==> config.mk <==
export PLATFORM = asap7
export DESIGN_NAME = mp_add_sequencer
export DESIGN_NICKNAME = d
export VERILOG_FILES = /design/src/rtl/mp_add_sequencer.sv
export SDC_FILE = /design/constraint.sdc
export NUM_CORES = 1
export LEC_CHECK = 0
export BUFFER_PORTS_ARGS = -buffer_cell BUFx2_ASAP7_75t_R
export CORE_MARGIN = 3
export CORE_UTILIZATION = 58
export CORNER = BC
export DETAILED_ROUTE_END_ITERATION = 10
export GPL_TIMING_DRIVEN = 1
export PLACE_DENSITY = 0.89
export SYNTH_ARGS = -nofsm -noshare
export SYNTH_HDL_FRONTEND = slang
export SYNTH_SLANG_ARGS = --single-unit
==> constraint.sdc <==
# times in ps, capacitances in fF
create_clock -name clk -period 590 [get_ports clk]
set_clock_uncertainty 20 [all_clocks]
set_input_delay 29.5 -clock clk [delete_from_list [all_inputs] [get_ports clk]]
set_output_delay 29.5 -clock clk [all_outputs]
set_load 1 [all_outputs]
==> src/rtl/mp_add_sequencer.sv <==
// Multi-precision add sequencer: streams limbs LSB first through one add stage, chaining carry.
// Optional MP_ADD_SUB_EN adds in_sub (A-B) sampled on the starting limb of each operation.
module mp_add_sequencer #(
  parameter  int LIMB_W    = 8,
  parameter  int MAX_LIMBS = 16,
  localparam int IDX_W     = (MAX_LIMBS > 1) ? $clog2(MAX_LIMBS) : 1
) (
  input  logic              clk,
  input  logic              rst_n,
  input  logic              in_valid,
  output logic              in_ready,
  input  logic [LIMB_W-1:0] in_a,
  input  logic [LIMB_W-1:0] in_b,
  input  logic              in_first,
  input  logic              in_last,
`ifdef MP_ADD_SUB_EN
  input  logic              in_sub,
`endif
  output logic              out_valid,
  input  logic              out_ready,
  output logic [LIMB_W-1:0] out_sum,
  output logic              out_last,
  output logic              out_cout,
  output logic              out_ovf,
  output logic [IDX_W-1:0]  limb_idx,
  output logic              err_len,
  output logic              busy
);

  typedef enum logic {IDLE, RUN} state_t;

  state_t             state, state_nxt;
  logic               carry_q;
  logic [IDX_W-1:0]   idx_q;
  logic               acc, start, cin, sub_cur, len_hit, last_eff;
  logic [IDX_W-1:0]   cur_idx;
  logic [LIMB_W-1:0]  b_eff;
  logic [LIMB_W:0]    sum_w;

  assign acc      = in_valid && in_ready;
  // Any limb in IDLE starts an operation; in_first in RUN restarts it.
  assign start    = (state == IDLE) || in_first;
  assign cur_idx  = start ? '0 : idx_q;
  assign len_hit  = (cur_idx == IDX_W'(MAX_LIMBS - 1));
  assign last_eff = in_last || len_hit;

`ifdef MP_ADD_SUB_EN
  logic sub_q;
  assign sub_cur = start ? in_sub : sub_q;

  always_ff @(posedge clk or negedge rst_n) begin
    if (!rst_n)           sub_q <= 1'b0;
    else if (acc && start) sub_q <= in_sub;
  end
`else
  assign sub_cur = 1'b0;
`endif

  // Subtraction is A + ~B + 1, the +1 entering as the starting limb's carry-in.
  assign cin   = start ? sub_cur : carry_q;
  assign b_eff = sub_cur ? ~in_b : in_b;
  assign sum_w = {1'b0, in_a} + {1'b0, b_eff} + {{LIMB_W{1'b0}}, cin};

  always_ff @(posedge clk or negedge rst_n) begin
    if (!rst_n) state <= IDLE;
    else        state <= state_nxt;
  end

  always_comb begin
    state_nxt = state;
    if (acc) state_nxt = last_eff ? IDLE : RUN;
  end

  always_comb begin
    in_ready = !out_valid || out_ready;
    busy     = (state == RUN);
  end

  always_ff @(posedge clk or negedge rst_n) begin
    if (!rst_n) begin
      carry_q   <= 1'b0;
      idx_q     <= '0;
      out_valid <= 1'b0;
      out_sum   <= '0;
      out_last  <= 1'b0;
      out_cout  <= 1'b0;
      out_ovf   <= 1'b0;
      limb_idx  <= '0;
      err_len   <= 1'b0;
    end else if (acc) begin
      carry_q   <= last_eff ? 1'b0 : sum_w[LIMB_W];
      idx_q     <= last_eff ? '0 : cur_idx + IDX_W'(1);
      out_valid <= 1'b1;
      out_sum   <= sum_w[LIMB_W-1:0];
      out_last  <= last_eff;
      out_cout  <= last_eff & sum_w[LIMB_W];
      out_ovf   <= last_eff & (in_a[LIMB_W-1] == b_eff[LIMB_W-1])
                            & (sum_w[LIMB_W-1] != in_a[LIMB_W-1]);
      limb_idx  <= cur_idx;
      err_len   <= len_hit & ~in_last;
    end else if (out_ready) begin
      out_valid <= 1'b0;
    end
  end

endmodule
==> results of run 1 <==
-- per-stage QoR --
stage,std cells,util (%),hold slack [ps]
6_report,265,79.2,1.08
5_1_grt,265,79.2,1.89
4_1_cts,265,79.2,0.230
3_5_place_dp,255,76.6,18.3
3_3_place_gp,255,76.6,18.0
2_1_floorplan,178,-,-7.40
-- metal layers --
metal  part of all wire [%]  vias up
M5                      6.7        0
M7                        0        -
M2                       29      901
M4                       12       24
M1                        -      630
M3                       51       96
M6                        0        0
-- flip-flops by register name, summed over array words and instances, names as in the netlist --
signal     cells
carry_q        1
out_sum        8
out_valid      1
out_last       1
err_len        1
limb_idx       4
idx_q          4
busy           1
out_cout       1
out_ovf        1
-- area by class of cell --
cell class	instances	area share (%)
inverter	23	3.67
timing repair buffer	46	12.2
tie	23	3.67
sequential	23	31.8
clock buffer	4	1.65
multi-input combinational	104	42.5
tap	42	4.47
-- critical path, stage by stage, from the launching register on --
cell and delay [ps]:
DFFASRHQNx1 49, OR2x2 27, NOR2x1 13, FAx1 18, INVx1 16, FAx1 24, INVx1 11, MAJx2 21
MAJx2 25, XOR2x2 26, AO21x1 13
-- final timing paths --
path / from / end / slack (ps) / cells after the start
max in group asynchronous: rst_n / carry_q / 530 / 3
max reg2reg: busy / out_sum[4] / 315 / 10
min reg2reg: limb_idx[1] / limb_idx[1] / 19 / 1
min: in_first / err_len / 1 / 4
min in group asynchronous: rst_n / limb_idx[2] / 2 / 3
max: busy / out_sum[4] / 315 / 10
-- power by group --
group	internal, mW	switching (mW)	total (mW)
registers	0.0589	0.00768	0.0665
logic	0.0322	0.0312	0.0634
clock network	0.0185	0.0189	0.0373
total	0.110	0.0577	0.167
-- cells by family (layout without fill, tap and decap cells) --
| kind of cell | Yosys count | after routing | share of synthesized area [%] |
|---|---|---|---|
| other | 1 | 23 | 0.200 |
| buffers and inverters | 28 | 73 | 6.55 |
| flip-flops | 23 | 23 | 39.9 |
| XOR/XNOR | 9 | 9 | 6.68 |
| AO/OA/AOI/OAI | 39 | 39 | 20.4 |
| AND/OR/NAND/NOR | 49 | 49 | 21.3 |
| adder cells (fa/ha/maj) | 7 | 7 | 4.88 |
-- placed cells by master (no fill, tap or decap), drive strengths merged, types with 2 or more instances in the layout --
cell       count
BUF           50
INV           23
DFFASRHQN     23
TIEHI         23
OA21          10
NAND2         10
OAI21          9
AND2           8
AO21           8
XOR2           7
OR2            6
AND3           6
OR3            6
MAJ            5
NOR2           4
OAI22          3
OR4            3
OA211          3
AND4           3
XNOR2          2
AOI21          2
AOI211         2
NOR3           2
FA             2
-- what timing repair did --
item	in CTS	in global routing
resized for setup	0	0
hold buffers	6	0
endpoints found under the hold margin	26	0
==> impl_metrics.yaml, run 1 <==
outcome:
  status: "complete, no violations"
sta:
  tightest_slew_ps: 83.6
  final-hold-violation-count: 0
  drv_slew: 0
  finalSetupTns_ps: 0
  slew_headroom_pct: 73.9
  max_freq_mhz: 3640
  setup_viol: 0
  fin_ws_ps: 315
  rsz0062_at_grt: "false"
  finalCritPeriodShare_pct: 46.5
  period_needed_ps: 275
route:
  drtIter0Drc: 33
  via_count: 1651
  vias_per_cell: 6.23
  routed-wl-m3_um: 263
  post_drt_wl_per_cell_um: 1.93
  wl_m2_um: 149
  drc: 0
  drt_wl_total_um: 511
  wl_m4_um: 63
  ant_nets: 0
  drtPass1Iterations: 4
clock_tree:
  clkTransAtPathRegs_ps: 31
  cts_setup_buffers: 0
  htree_num_levels: 1
  cts_tree: "done"
  cts_sinks: 23
  insertion_delay_ps: 37
  numCtsBuffers: 3
  clk_path_buf_depth: 2
  cts-root-buf: "BUFx2"
flow_run:
  drv_cap: 0
grt:
  use_m3_pct: 8.88
  grt_usage_pct: 4.21
  grt_overflow: 0
  grt_max_degree: 24
  use_m2_pct: 6.90
  busiest_layer: "M3"
  grt_first_pass_wirelength_um: 804
  grt_pass1_vias: 1674
  grtUsagem4_pct: 2.40
synth:
  synthFlopType: "DFFASRHQNx1"
  synth_top_cell_area_share_pct: 39.9
  yosys_warnings: 1
  synth_cells: 156
  synthTopCellsByArea: "DFFASRHQNx1 40%, OAI21x1 4.8%, OA21x2 4.7%"
  yosysSeqAreaShare_pct: 39.9
  syn-cell-area_sq_um: 21.8
  synth_top_area_cell: "DFFASRHQNx1"
  synthTopCellsByCount: "23 x DFFASRHQNx1, 23 x INVx1, 10 x OA21x2"
  synth-seq-cells: 23
  synthArstFlopShare_pct: 100
  synthDistinctLibCells: 33
  syn_avg_cell_area_sq_um: 0.140
placed_design:
  numPortBuffers: 40
  place_ws_ps: 319
  hpwlAfterDp_um: 419
  place_area_sq_um: 26.5
  gp_congestion: 0.494
die:
  start_util_pct: 63.1
  die_height_um: 12.1
  boundaryPins: 41
  die_w_um: 12.1
  rows: 21
  die-area_sq_um: 147
  core_sq_um: 34.6
critical_path:
  worstSetupPathType: "reg -> reg"
  start_kind: "flop"
  worst_setup_path_end_kind: "flop"
  critPathMaxFanout: 7
  cp.arrival_ps: 281
  crit_required_ps: 597
cells_and_area:
  area_growth_syn_to_layout_pct: 25.5
  multi_input_area_sq_um: 11.6
  stdcell_area_sq_um: 27.4
  drive_gt1_share_pct: 42.2
  nets: 248
  ff_latch_area_sq_um: 8.72
  antennaDiodeCount: 0
  n_fill_cell: 178
min_path:
  hold_class: "in -> reg"
power:
  finalPower_mw: 0.167
  powerDensity_nw_per_um2: 6110
  leakage_nw: 14.2
  ir_worst_vdd_mv: 1.78
Power figures use the tool's default switching activity.
==> run 2, diff against run 1 <==
--- a/config.mk
+++ b/config.mk
@@ -7,11 +7,11 @@
 export LEC_CHECK = 0
 export BUFFER_PORTS_ARGS = -buffer_cell BUFx2_ASAP7_75t_R
 export CORE_MARGIN = 3
-export CORE_UTILIZATION = 58
+export CORE_UTILIZATION = 49
 export CORNER = BC
 export DETAILED_ROUTE_END_ITERATION = 10
 export GPL_TIMING_DRIVEN = 1
-export PLACE_DENSITY = 0.89
+export PLACE_DENSITY = 0.81
 export SYNTH_ARGS = -nofsm -noshare
 export SYNTH_HDL_FRONTEND = slang
 export SYNTH_SLANG_ARGS = --single-unit
==> constraint.sdc (replaced) <==
# times in ps, capacitances in fF
create_clock -name clk -period 244 [get_ports clk]
set_clock_uncertainty 20 [all_clocks]
set_input_delay 12.2 -clock clk [delete_from_list [all_inputs] [get_ports clk]]
set_output_delay 12.2 -clock clk [all_outputs]
set_load 1 [all_outputs]
==> run 2 against run 1 <==
  * The flow now finishes with violations (negative setup slack)
  * Combinational power increased to 2.7 times the previous value
  * Sequential power increased by 140%
  * Power increased to 2.5 times the previous value
  * Cell count increased by 15%
  * Critical endpoint unchanged
==> impl_metrics.yaml, run 2 (synthesis results as in run 1) <==
die:
  rows: 23
  die_height_um: 12.7
  die_w_um: 12.7
  boundaryPins: 41
  core_sq_um: 41.2
  start_util_pct: 52.9
  die-area_sq_um: 161
route:
  drc: 0
  drtIter0Drc: 60
  vias_per_cell: 5.60
  via_count: 1707
  wl_m4_um: 70
  post_drt_wl_per_cell_um: 1.65
  routed-wl-m3_um: 244
  ant_nets: 0
  drt_wl_total_um: 504
  drtPass1Iterations: 2
  wl_m2_um: 159
clock_tree:
  numCtsBuffers: 3
  clkTransAtPathRegs_ps: 29
  cts_tree: "done"
  insertion_delay_ps: 36
  clk_path_buf_depth: 2
  cts-root-buf: "BUFx2"
  htree_num_levels: 1
  cts_sinks: 23
sta:
  period_needed_ps: 255
  slew_headroom_pct: 77.0
  setup_viol: 4
  rsz0062_at_grt: "true"
  final-hold-violation-count: 0
  drv_slew: 0
  finalSetupTns_ps: -17.7
  finalCritPeriodShare_pct: 104
  fin_hold_ws_ps: 3.38
  max_freq_mhz: 3930
  tightest_slew_ps: 73.5
  fin_ws_ps: -10.6
critical_path:
  worst_setup_path_end_kind: "flop"
  crit_required_ps: 247
  worstSetupPathType: "reg -> reg"
  critPathMaxFanout: 4
  start_kind: "flop"
  cp.arrival_ps: 258
grt:
  grt_overflow: 0
  grt_max_degree: 24
  grt_first_pass_wirelength_um: 817
  grt_pass1_vias: 1697
  grt_usage_pct: 3.88
cells_and_area:
  drive_gt1_share_pct: 50.6
  antennaDiodeCount: 0
  final_util_pct: 73.4
  n_fill_cell: 220
  regMostFlops: "out_sum"
  area_growth_syn_to_layout_pct: 38.7
  layout_common_cells: "79 x BUFx2, 23 x INVx1, 23 x DFFASRHQNx1, 23 x TIEHIx1, 10 x OA21x2"
  final_cells: 305
  largest_register_ff_count: 8
  nets: 284
  reg_top3: "out_sum (8), idx_q (4), limb_idx (4)"
  final_common_cell: "BUFx2"
power:
  powerDensity_nw_per_um2: 13900
  ir_worst_vdd_mv: 4.53
  leakage_nw: 16.1
placed_design:
  dp_cells: 264
  numPortBuffers: 40
  hpwlAfterDp_um: 406
  gp_congestion: 0.489
outcome:
  status: "finished with violations"
  violations: "negative setup slack"
min_path:
  hold_class: "in -> reg"
flow_run:
  drv_cap: 0
-- run 2: changes by cell type in the layout (fill, tap and decap cells not counted), sizes merged --
cell,delta
BUF,+36
-- run 2: critical path, stage by stage (launching register included) --
cell         delay [ps]
DFFASRHQNx1          46
OR2x2                20
NOR2x2                9
FAx1                 18
INVx1                15
FAx1                 22
INVx1                 9
MAJx2                19
MAJx2                24
XOR2x2               26
AO21x1               13
-- run 2: cell type report --
class | count | area, sq um | area share (%)
multi-input combinational | 104 | 11.7 | 38.6
clock buffer | 4 | 0.452 | 1.49
sequential | 23 | 8.72 | 28.8
tie | 23 | 1.01 | 3.32
inverter | 23 | 1.01 | 3.32
tap | 46 | 1.34 | 4.43
timing repair buffer | 82 | 6.07 | 20.0
-- run 2: final timing paths --
| kind | startpoint | endpoint | slack, ps | cells after the start |
|---|---|---|---|---|
| hold / removal | in_a[5] | out_sum[5] | 3 | 4 |
| min in group asynchronous | rst_n | out_sum[0] | 7 | 5 |
| setup / recovery | busy | out_sum[4] | -11 | 10 |
| hold reg to reg | limb_idx[2] | limb_idx[2] | 19 | 1 |
| max in group asynchronous | rst_n | out_sum[5] | 178 | 5 |
| setup reg to reg | busy | out_sum[4] | -11 | 10 |
-- run 2: per-layer routing --
layer	up-vias	share of wire, %	track usage [%]
M1	701	-	-
M5	0	6.0	1.93
M3	87	48	7.82
M4	21	14	2.34
M7	-	0	0
M6	0	0	0
M2	898	32	6.88
-- run 2: per-stage QoR --
| stage | total power, mW | instance area (sq um) | setup slack (ps) |
|---|---|---|---|
| 2_1_floorplan | 0.272 | 22.9 | -14.6 |
| 3_3_place_gp | 0.319 | 27.1 | -8.61 |
| 3_5_place_dp | 0.320 | 27.1 | -12.8 |
| 4_1_cts | 0.423 | 30.3 | -11.6 |
| 5_1_grt | 0.436 | 30.3 | -19.8 |
| 6_report | 0.420 | 30.3 | -10.6 |
-- run 2: timing repair --
action	4_1_cts	5_1_grt
setup endpoints to repair	5	5
gates resized for setup	0	0
cloned	0	0
endpoints found under the hold margin	37	0
pin swaps	1	0
setup buffers	1	0
hold buffers	36	0
-- run 2: power by group --
| group | switching, mW | internal (mW) | total, mW |
|---|---|---|---|
| Clock | 0.0433 | 0.0446 | 0.0878 |
| Sequential | 0.0179 | 0.142 | 0.160 |
| Combinational | 0.0790 | 0.0927 | 0.172 |
==> run 3, diff against run 2 <==
--- a/config.mk
+++ b/config.mk
@@ -5,9 +5,10 @@
 export SDC_FILE = /design/constraint.sdc
 export NUM_CORES = 1
 export LEC_CHECK = 0
+export ABC_AREA = 1
 export BUFFER_PORTS_ARGS = -buffer_cell BUFx2_ASAP7_75t_R
 export CORE_MARGIN = 3
-export CORE_UTILIZATION = 49
+export CORE_UTILIZATION = 50
 export CORNER = BC
 export DETAILED_ROUTE_END_ITERATION = 10
 export GPL_TIMING_DRIVEN = 1
==> run 3 against run 2 <==
  * The flow now finishes without violations
  * Critical path depth is 1 higher
  * Utilization is 3.2 points lower
  * Largest cell class unchanged
  * Combinational power is 8% lower
  * Register-to-register slack better by 14 ps
  * Non-clock buffer count is 16 lower
  * Fmax is 6.0% higher
  * Clock power is 1% higher
  * Largest power group unchanged
==> impl_metrics.yaml, run 3 <==
power:
  powerDensity_nw_per_um2: 12100
  leakage_nw: 16.4
  finalPower_mw: 0.376
  ir_worst_vdd_mv: 2.68
grt:
  grt_max_degree: 24
  grt_overflow: 0
  grt_usage_pct: 3.59
  grt_pass1_vias: 1601
  grt_first_pass_wirelength_um: 760
cells_and_area:
  regMostFlops: "out_sum"
  drive_gt1_share_pct: 42.1
  antennaDiodeCount: 0
  reg_top3: "out_sum (8), idx_q (4), limb_idx (4)"
  nets: 296
  layout_common_cells: "66 x BUFx2, 33 x INVx1, 23 x DFFASRHQNx1, 23 x TIEHIx1, 20 x NAND2x1"
  final_cells: 319
  largest_register_ff_count: 8
  n_fill_cell: 258
  area_growth_syn_to_layout_pct: 31.9
  final_common_cell: "BUFx2"
placed_design:
  hpwlAfterDp_um: 404
  dp_cells: 291
  gp_congestion: 0.513
  numPortBuffers: 40
sta:
  finalSetupTns_ps: 0
  setup_viol: 0
  slew_headroom_pct: 75.5
  drv_slew: 0
  max_freq_mhz: 4160
  period_needed_ps: 240
  tightest_slew_ps: 78.6
  finalCritPeriodShare_pct: 98.4
  rsz0062_at_grt: "true"
  final-hold-violation-count: 0
min_path:
  hold_class: "in -> reg"
  hold_start: "in_b[0]"
route:
  drt_wl_total_um: 481
  drtIter0Drc: 77
  via_count: 1689
  wl_m2_um: 152
  ant_nets: 0
  wl_m4_um: 63
  vias_per_cell: 5.29
  drtPass1Iterations: 5
  post_drt_wl_per_cell_um: 1.51
  drc: 0
  routed-wl-m3_um: 235
die:
  start_util_pct: 53.2
  die-area_sq_um: 165
  die_w_um: 12.9
  core_sq_um: 44.1
  boundaryPins: 41
  rows: 24
  die_height_um: 12.9
clock_tree:
  htree_num_levels: 1
  insertion_delay_ps: 36
  clk_path_buf_depth: 2
  cts_sinks: 23
  clkTransAtPathRegs_ps: 29
  numCtsBuffers: 3
  cts_tree: "done"
  cts-root-buf: "BUFx2"
synth:
  synth_top_area_cell: "DFFASRHQNx1"
  synthDistinctLibCells: 29
  synthTopCellsByArea: "DFFASRHQNx1 37%, NAND2x1 7.5%, AO21x1 7.1%"
  synth_top_cell_area_share_pct: 37.1
  yosys_warnings: 1
  syn-cell-area_sq_um: 23.5
  synthArstFlopShare_pct: 100
  synth-seq-cells: 23
  syn_avg_cell_area_sq_um: 0.130
  synthFlopType: "DFFASRHQNx1"
  synth_cells: 181
  yosysSeqAreaShare_pct: 37.1
  yosysMostFrequentCell: "INVx1"
  synthTopCellsByCount: "33 x INVx1, 23 x DFFASRHQNx1, 20 x NAND2x1"
flow_run:
  drv_cap: 0
critical_path:
  worstSetupPathType: "reg -> reg"
  r2r-start: "busy"
  worst_setup_path_end_kind: "flop"
  cp.arrival_ps: 244
  critPathMaxFanout: 3
  start_kind: "flop"
  crit_required_ps: 248
  startpoint: "busy"
outcome:
  status: "complete, no violations"
[run 3: area by class of cell]
cell class | instances | area, sq um | area share (%)
timing repair buffer | 66 | 4.86 | 15.7
tap | 48 | 1.40 | 4.52
multi-input combinational | 118 | 12.8 | 41.4
sequential | 23 | 8.72 | 28.2
inverter | 37 | 1.72 | 5.56
tie | 23 | 1.01 | 3.25
clock buffer | 4 | 0.452 | 1.46
[run 3: power by group]
part | internal (mW) | switching (mW) | leakage, nW
Sequential | 0.123 | 0.00564 | 2.52
Clock | 0.0446 | 0.0441 | 0.359
Combinational | 0.0772 | 0.0810 | 13.5
[run 3: worst paths after layout]
| check | endpoint | slack, ps | depth (start not counted) |
|---|---|---|---|
| min in group asynchronous | limb_idx[3] | 6 | 5 |
| worst max register to register | out_sum[6] | 4 | 11 |
| worst min register to register | idx_q[2] | 24 | 1 |
| max in group asynchronous | out_valid | 176 | 5 |
| worst min-delay path | out_sum[0] | 1 | 5 |
| worst max-delay path | out_sum[6] | 4 | 11 |
[run 3: what timing repair did]
action                                  in CTS  in global routing
gates resized for setup                      0                  1
hold buffers                                23                  0
hold endpoints to repair                    40                  0
endpoints found under the setup margin       1                  2
setup buffers                                1                  0
pin swaps                                    2                  1
[run 3: kinds of logic after synthesis]
group                    Yosys count  share of synthesized area (%)
AND/OR/NAND/NOR                   58                           23.2
other                              1                          0.186
adder cells (fa/ha/maj)            2                           1.74
AO/OA/AOI/OAI                     45                           20.6
flip-flops                        23                           37.1
buffers and inverters             39                           8.32
XOR/XNOR                          13                           8.88
[run 3: per-layer routing]
metal,vias to the layer above,global-route usage [%],share of wire [%]
M1,710,-,-
M2,874,6.28,32
M3,83,7.49,49
M4,22,1.92,13
M5,0,1.76,6.2
M6,0,0,0
M7,-,0,0
[run 3: worst max-delay path, cell delays in order (launching register included)]
cell	delay, ps
DFFASRHQNx1	52
NOR2x2	13
AND2x4	16
FAx1	17
INVx2	12
FAx1	17
INVx1	12
NAND2x1	13
AOI21x1	13
AOI21x1	12
XOR2x2	21
OAI21x1	9
[run 3: through the flow]
step / hold WS [ps] / cell area (sq um) / setup WS (ps) / utilization (%)
2_1_floorplan: -24.7 / 24.4 / 2.24 / -
3_3_place_gp: 4.93 / 28.7 / 5.25 / 65.1
3_5_place_dp: 4.81 / 28.7 / 3.29 / 65.1
4_1_cts: 0.959 / 30.9 / 0.110 / 70.1
5_1_grt: 1.18 / 31.0 / -3.39 / 70.2
6_report: 1.31 / 31.0 / 3.90 / 70.2
